**config.mk**
```make
export PLATFORM = asap7
export DESIGN_NAME = nx_stream_unpack
export DESIGN_NICKNAME = d
export VERILOG_FILES = /design/src/rtl/nx_stream_unpack.sv
export SDC_FILE = /design/constraint.sdc
export NUM_CORES = 1
export LEC_CHECK = 0
export BUFFER_PORTS_ARGS = -buffer_cell BUFx2_ASAP7_75t_R
export CORE_UTILIZATION = 46
export CORNER = WC
export DETAILED_ROUTE_END_ITERATION = 6
export MAX_ROUTING_LAYER = M5
export PLACE_DENSITY = 0.81
export RECOVER_POWER = 50
export SETUP_SLACK_MARGIN = 15.0
export SYNTH_ARGS = -nofsm -noshare
export SYNTH_HDL_FRONTEND = slang
export SYNTH_SLANG_ARGS = --single-unit
```
**constraint.sdc**
```tcl
# times in ps, capacitances in fF
create_clock -name clk -period 550 [get_ports clk]
set_input_delay 27.5 -clock clk [delete_from_list [all_inputs] [get_ports clk]]
set_output_delay 27.5 -clock clk [all_outputs]
set_load 1 [all_outputs]
```
**src/rtl/nx_stream_unpack.sv**
```systemverilog
// rtl/nx_stream_unpack.sv - splits wide AXI4-stream beats into ordered narrow mesh messages
// Optional zero-slot skipping is compiled in with NX_UNPACK_SKIP_EMPTY_EN.
module nx_stream_unpack #(
    parameter int AXI4_DATA_WIDTH = 128,
    parameter int MSG_WIDTH       = 32
) (
    input  logic                       clk,
    input  logic                       rstn,
    input  logic [AXI4_DATA_WIDTH-1:0] inbound_tdata,
    input  logic                       inbound_tlast,
    input  logic                       inbound_tvalid,
    output logic                       inbound_tready,
    output logic [MSG_WIDTH-1:0]       msg_data,
    output logic                       msg_last,
    output logic                       msg_valid,
    input  logic                       msg_ready,
    output logic                       idle
);

    localparam int SLOTS = AXI4_DATA_WIDTH / MSG_WIDTH;
    localparam int IDX_W = (SLOTS > 1) ? $clog2(SLOTS) : 1;

    typedef enum logic {
        EMPTY,
        DRAIN
    } state_t;

    state_t                     state_q, state_d;
    logic [AXI4_DATA_WIDTH-1:0] hold_data_q;
    logic                       hold_last_q;
    logic                       running_q;
    logic [IDX_W-1:0]           slot_q, slot_d;
    logic [SLOTS-1:0]           pend_q, pend_d;
    logic [SLOTS-1:0]           in_mask;
    logic [SLOTS-1:0]           pend_left;
    logic                       is_final;
    logic                       accept_beat;
    logic                       msg_fire;

    function automatic logic [IDX_W-1:0] lowest_set(input logic [SLOTS-1:0] m);
        lowest_set = '0;
        for (int k = SLOTS - 1; k >= 0; k--) begin
            if (m[k]) lowest_set = IDX_W'(k);
        end
    endfunction

    // Slots still owed for the held beat; the final slot is the one that empties this mask.
    always_comb begin
        in_mask = '0;
`ifdef NX_UNPACK_SKIP_EMPTY_EN
        for (int k = 0; k < SLOTS; k++) begin
            in_mask[k] = |inbound_tdata[k*MSG_WIDTH +: MSG_WIDTH];
        end
        if (in_mask == '0 && inbound_tlast) in_mask[0] = 1'b1;
`else
        in_mask = '1;
`endif
    end

    assign pend_left   = pend_q & ~(SLOTS'(1) << slot_q);
    assign is_final    = (pend_left == '0);
    assign msg_valid   = (state_q == DRAIN);
    assign msg_last    = msg_valid && is_final && hold_last_q;
    assign msg_data    = msg_valid ? hold_data_q[slot_q*MSG_WIDTH +: MSG_WIDTH] : '0;
    assign idle        = (state_q == EMPTY) && !msg_valid;
    // running_q keeps tready low through reset and until the first edge after release.
    assign inbound_tready = running_q &&
                            ((state_q == EMPTY) || (is_final && msg_valid && msg_ready));
    assign accept_beat = inbound_tvalid && inbound_tready;
    assign msg_fire    = msg_valid && msg_ready;

    always_comb begin
        state_d = state_q;
        slot_d  = slot_q;
        pend_d  = pend_q;
        if (accept_beat) begin
            pend_d  = in_mask;
            slot_d  = lowest_set(in_mask);
            state_d = (in_mask != '0) ? DRAIN : EMPTY;
        end else if (msg_fire) begin
            pend_d = pend_left;
            slot_d = lowest_set(pend_left);
            if (is_final) state_d = EMPTY;
        end
    end

    always_ff @(posedge clk or negedge rstn) begin
        if (!rstn) begin
            state_q     <= EMPTY;
            slot_q      <= '0;
            pend_q      <= '0;
            hold_data_q <= '0;
            hold_last_q <= 1'b0;
            running_q   <= 1'b0;
        end else begin
            state_q   <= state_d;
            slot_q    <= slot_d;
            pend_q    <= pend_d;
            running_q <= 1'b1;
            if (accept_beat) begin
                hold_data_q <= inbound_tdata;
                hold_last_q <= inbound_tlast;
            end
        end
    end

endmodule

```
[Word level (Yosys, flattened, before mapping)]
Cells that the tools add are included.
Operators by class
  muxes and demuxes: 12
  reductions and logical operators: 13
  shifts and indexed selects: 2
  bitwise logic cells: 3
Operators with widths (number)
  variable part select 128 x 8 -> 32 bit: 1
  two-way mux 32 bit: 1
  two-way mux 2 bit: 6
  two-way mux 4 bit: 2
  logical AND 1 bit: 7
  bitwise AND 4 bit: 1
  zero test 4 bit: 1
  NOT 4 bit: 1
  nonzero test 2 bit: 2
  << shifter 1 x 2 -> 4 bit (first input constant): 1
  two-way mux 1 bit: 3
  AND reduction 2 bit: 1
  zero test 1 bit: 1
  logical OR 1 bit: 1
  NOT 1 bit: 1
Storage, ports and cells
  bits of input ports: 133
  logic and storage cells: 36
  register bits after elaboration: 137

[Depth between registers and ports, before layout]
  depth in word-level cells: 11
  mapped depth: 9
  mapped depth without buffers: 5

[Least setup slack after synthesis]
OpenSTA, ideal clock, no wires.
  path type: register to register
  from: register pend_q[1]
  to: register hold_data_q[0]
  slack: 80.3 ps
  cell stages (with the launch flop): 9
  required time: 516.0 ps
  library setup time: 34.0 ps
  path buffers: 3
  arrival: 435.8 ps
  clock period less this slack: 469.7 ps
  cells stage by stage: DFFASRHQNx1 AND2x2 AO21x1 AO21x1 BUFx3 AOI21x1 BUFx3 BUFx4f OA21x2
Between the ends
  longest elaborated chain between the ends: 7
RTL lines
  start, declared: RTL line 33  | logic [SLOTS-1:0] pend_q, pend_d;
  start signal, assigned: RTL line 98  | pend_q <= pend_d;
  bitwise AND 4 bit: RTL line 60  | assign pend_left = pend_q & ~(SLOTS'(1) << slot_q);
  zero test 4 bit: RTL line 61  | assign is_final = (pend_left == '0);
  logical AND 1 bit (2 in a row): RTL line 68  | ((state_q == EMPTY) || (is_final && msg_valid && msg_ready));
  logical OR 1 bit: RTL line 68
  logical AND 1 bit: RTL line 67  | assign inbound_tready = running_q &&
  logical AND 1 bit: RTL line 69  | assign accept_beat = inbound_tvalid && inbound_tready;
  end signal, assigned: RTL line 101  | hold_data_q <= inbound_tdata;
  end, declared: RTL line 29  | logic [AXI4_DATA_WIDTH-1:0] hold_data_q;
Every way passes these cells.
A chain may end at the register's enable or synchronous reset.

[Final worst setup path]
  from: register slot_q[0]
  to: register hold_data_q[91]
Between the ends
  longest elaborated chain between the ends: 9
RTL lines
  start, declared: RTL line 32  | logic [IDX_W-1:0] slot_q, slot_d;
  start signal, assigned: RTL line 97  | slot_q <= slot_d;
  << shifter 1 x 2 -> 4 bit: RTL line 60
  NOT 4 bit: RTL line 60
  bitwise AND 4 bit: RTL line 60
  zero test 4 bit: RTL line 61
  logical AND 1 bit (2 in a row): RTL line 68
  logical OR 1 bit: RTL line 68
  logical AND 1 bit: RTL line 67
  logical AND 1 bit: RTL line 69
Every way passes these cells.

==> reports/metrics.sh <==
CTS_INSERTED_BUFFERS=17
IO_PINS=169
ANT_NETS=0
VDD.IR_DROP.WORST_V=0.005340
DIE-AREA_UM2=349.7
CLKLATENCYLATEPIN_PS=125
NUMBER_OF_GLOBAL_ROUTE_VIAS_BEFORE_REPAIR=9651
FINALHOLDVIOLCOUNT=0
CORE_UM2=273.9
DRV.MAX_CAP_VIOLATION_COUNT=0
POST-DP-HPWL_MM=2.063
POSTSYNTH.ASYNCRESETSHARE_PCT=100.0
LAYOUT_SETUP_WS_PS=13.67
TOTAL_VIA_COUNT_IN_THE_ROUTED_DESIGN=10870
FRACTION_OF_LAYOUT_INSTANCES_USING_A_DRIVE_STRENGTH_ABOVE_1_PCT=66.93
DRC_ERRORS=0
GRT_SETUP_UNREPAIRED='yes'
CLKSINKCOUNT=137
FLOORPLAN.INITIALDENSITY_PCT=46.84
CTS.CLK_SLEW.WORST_PATHS_PS=25
FIRST_PASS_GRT_WIRE_LENGTH_MM=4.967
HP-CLASS='in2reg'
ANTENNA_CELLS_INSERTED=0
VIOLATIONS='max-slew violations'
FIN_WORST_SKEW_PS=8.081
CLK_PATH_BUF_DEPTH=2
DIE_Y_UM=18.70
STATUS='complete, but fails checks'
SETUP-VIOLATIONS-FINAL=0
TIMING.SETUP.TNS_PS=0
POST_DRT_WL_PER_CELL_UM=2.199
POST-PLACE-CELLS=1182
SYNTH_COMPOUND_GATE_AREA_SHARE_PCT=44.13
SYNTH_SEQUENTIAL_AREA_RATIO_PCT=40.47
YS_DOMINANT_REG_CELL='DFFASRHQNx1'
CRITICAL_PATH_CLASS='reg2reg'
SYNTH_COMB_AREA_LEADER='compound AO/OA/AOI/OAI gates'
CTS_TREE='built'
GRT_MAX_DEGREE=69
LEAKAGEPOWER_nW=1774
SYN_AVG_CELL_AREA_UM2=0.1578
WORST_EP_ARRIVAL_TIME_PS=629
FMAX_MHz=1865
IO_BUFFERS=168
FIN_CRIT_SH_PCT=97.51
DRT_PRE_ANTENNA_ITERS=4
LAYOUT.CORE_UTILIZATION_PCT=66.61
FINISH.CELL_COUNT_WITHOUT_FILLERS=1619
CELLS_AFTER_SYNTH=813
TOTAL_ROUTING_USAGE_REPORTED_BY_GLOBAL_ROUTING_PCT=14.60
LEADING_CELL_TYPES_IN_THE_LAYOUT_FILL_AND_TAPS_EXCLUDED='575 x BUFx2, 164 x OA21x2, 138 x TIEHIx1'
ROUTE.FINAL.WIRE_LENGTH_MM=3.560
POWERDENSITY_nW_PER_UM2=8774
PATH_MAX_FANOUT=49
GLOBAL_ROUTE.OVERFLOW_TOTAL=0
FILL_CELLS=1142
AREA.GROWTH.SYNTH_TO_FINAL_PCT=42.19
LAYOUT.CELLS.MOST_COMMON='BUFx2'
CHIPWIDTH_UM=18.70
SETUP.WORST_PATH.START_CLASS='register'
YOSYS.AREA_SHARE.ADDER_PCT=0
ROOT_BUFFER='BUFx4'
H-TREE-DEPTH=4
RELSLEWSLACK_PCT=-46.00
VIAS_PER_CELL=6.711
STD_CELL_ROWS=61
NUM-NETS-FINAL=1617
CP-END-KIND='register'
POST-PLACE-WS_PS=36.74
TIMING.FINAL.MAX_SLEW_VIOLATIONS=67
PLACE_CONGESTION=0.5996
TIMING.CRITICAL_PATH.REQUIRED_PS=642
SYNTH.FF_LATCH_COUNT=137
TIMING_WORST_SLEW_PIN_VALUE_PS=467.2
REG2REG_SLACK_PS=14
SYNTH.LIB_CELLS_USED.DISTINCT=25
YS_WARN_COUNT=1
SYNTHXORXNORAREAFRAC_PCT=0
SYNTHSIMPLEGATEAREAFRAC_PCT=5.329
SYNTH.CELL_AREA_UM2=128.3
FIN_CRIT_PS=536.3
DRT_ITER0_DRC=271
-- metal layers --
layer	vias up	share of wire [%]	global-route usage [%]	wire (um)
M7	-	0	-	0
M6	0	0	-	0
M5	0	2.6	2.313	92
M4	99	11	3.804	404
M3	834	54	24.07	1935
M2	5911	32	24.30	1127
M1	4021	-	-	-
-- registers in the layout, indices dropped and copies added (netlist names) --
| signal | flops |
|---|---|
| hold_data_q | 128 |
| hold_last_q | 1 |
| msg_valid | 1 |
| pend_q | 4 |
| running_q | 1 |
| slot_q | 2 |
-- per-stage QoR --
stage / area, um^2 / hold slack [ps] / power, W
floorplan: 134.3 / -0.7478 / 0.001156
global placement: 146.4 / 57.17 / 0.001284
detailed placement: 146.4 / 57.36 / 0.001296
CTS: 171.2 / -62.11 / 0.001559
global route: 182.5 / 8.330 / 0.001647
finish: 182.5 / 13.58 / 0.001601
-- cell families after synthesis --
kind of cell,after synthesis
AOI/OAI and AO/OA,378
buffers and inverters,220
DFF,137
other,1
and+or+nand+nor,77
-- path summary, 6_finish.rpt --
path,start,to,cells after the start
setup / recovery,slot_q[0]$_DFFE_PN0P_,hold_data_q[91]$_DFFE_PN0P_,8
hold / removal,inbound_tdata[80],hold_data_q[80]$_DFFE_PN0P_,5
setup reg to reg,slot_q[0]$_DFFE_PN0P_,hold_data_q[91]$_DFFE_PN0P_,8
hold reg to reg,msg_valid$_DFFE_PN0P_,msg_valid$_DFFE_PN0P_,1
max in group asynchronous,rstn,hold_data_q[69]$_DFFE_PN0P_,5
min in group asynchronous,rstn,hold_data_q[12]$_DFFE_PN0P_,5
-- timing repair --
action                                  in CTS  in global routing
endpoints found under the setup margin      34                146
setup buffers                                7                  4
hold buffers                               246                147
endpoints found under the hold margin      200                129
pin swaps                                    0                  3
gates cloned                                 0                  1
-- Yosys cell counts (2+ instances only) --
master / count / share of area, %
AND2x2: 2 / 0.14
AND3x1: 5 / 0.34
AO211x2: 129 / 23
AO21x1: 8 / 0.55
AOI21x1: 2 / 0.18
BUFx2: 64 / 3.6
BUFx3: 14 / 0.95
BUFx4f: 6 / 0.55
BUFx6f: 3 / 0.34
DFFASRHQNx1: 137 / 40
INVx1: 132 / 4.5
NAND2x1: 66 / 4.5
OA211x2: 66 / 6.0
OA21x2: 164 / 13
OAI21x1: 5 / 0.45
-- worst max-delay path, cell delays in order, from the launching register on --
cell and delay, ps:
DFFASRHQNx1 95, BUFx2 47, BUFx2 37, NOR2x2 20, AND4x1 57, AO32x2 67, BUFx10 63, AO211x2 62
OA21x2 33
-- cell type report --
type / count / area (um^2) / share of cell area, %
tie: 138 / 6.036 / 3.308
clock inverter: 14 / 1.823 / 0.9989
tap: 122 / 3.558 / 1.950
timing repair buffer: 602 / 46.12 / 25.28
clock buffer: 18 / 3.572 / 1.958
sequential: 137 / 51.93 / 28.46
multi-input combinational: 455 / 63.55 / 34.83
inverter: 133 / 5.861 / 3.212
-- where the power goes --
part / internal (W) / total [W] / switching (W)
Combinational: 0.000504 / 0.000899 / 0.000393
Sequential: 0.000414 / 0.000478 / 0.0000635
Clock: 0.000119 / 0.000224 / 0.000105
Total: 0.00104 / 0.00160 / 0.000562
No activity file was read; power rests on OpenSTA's default activity.
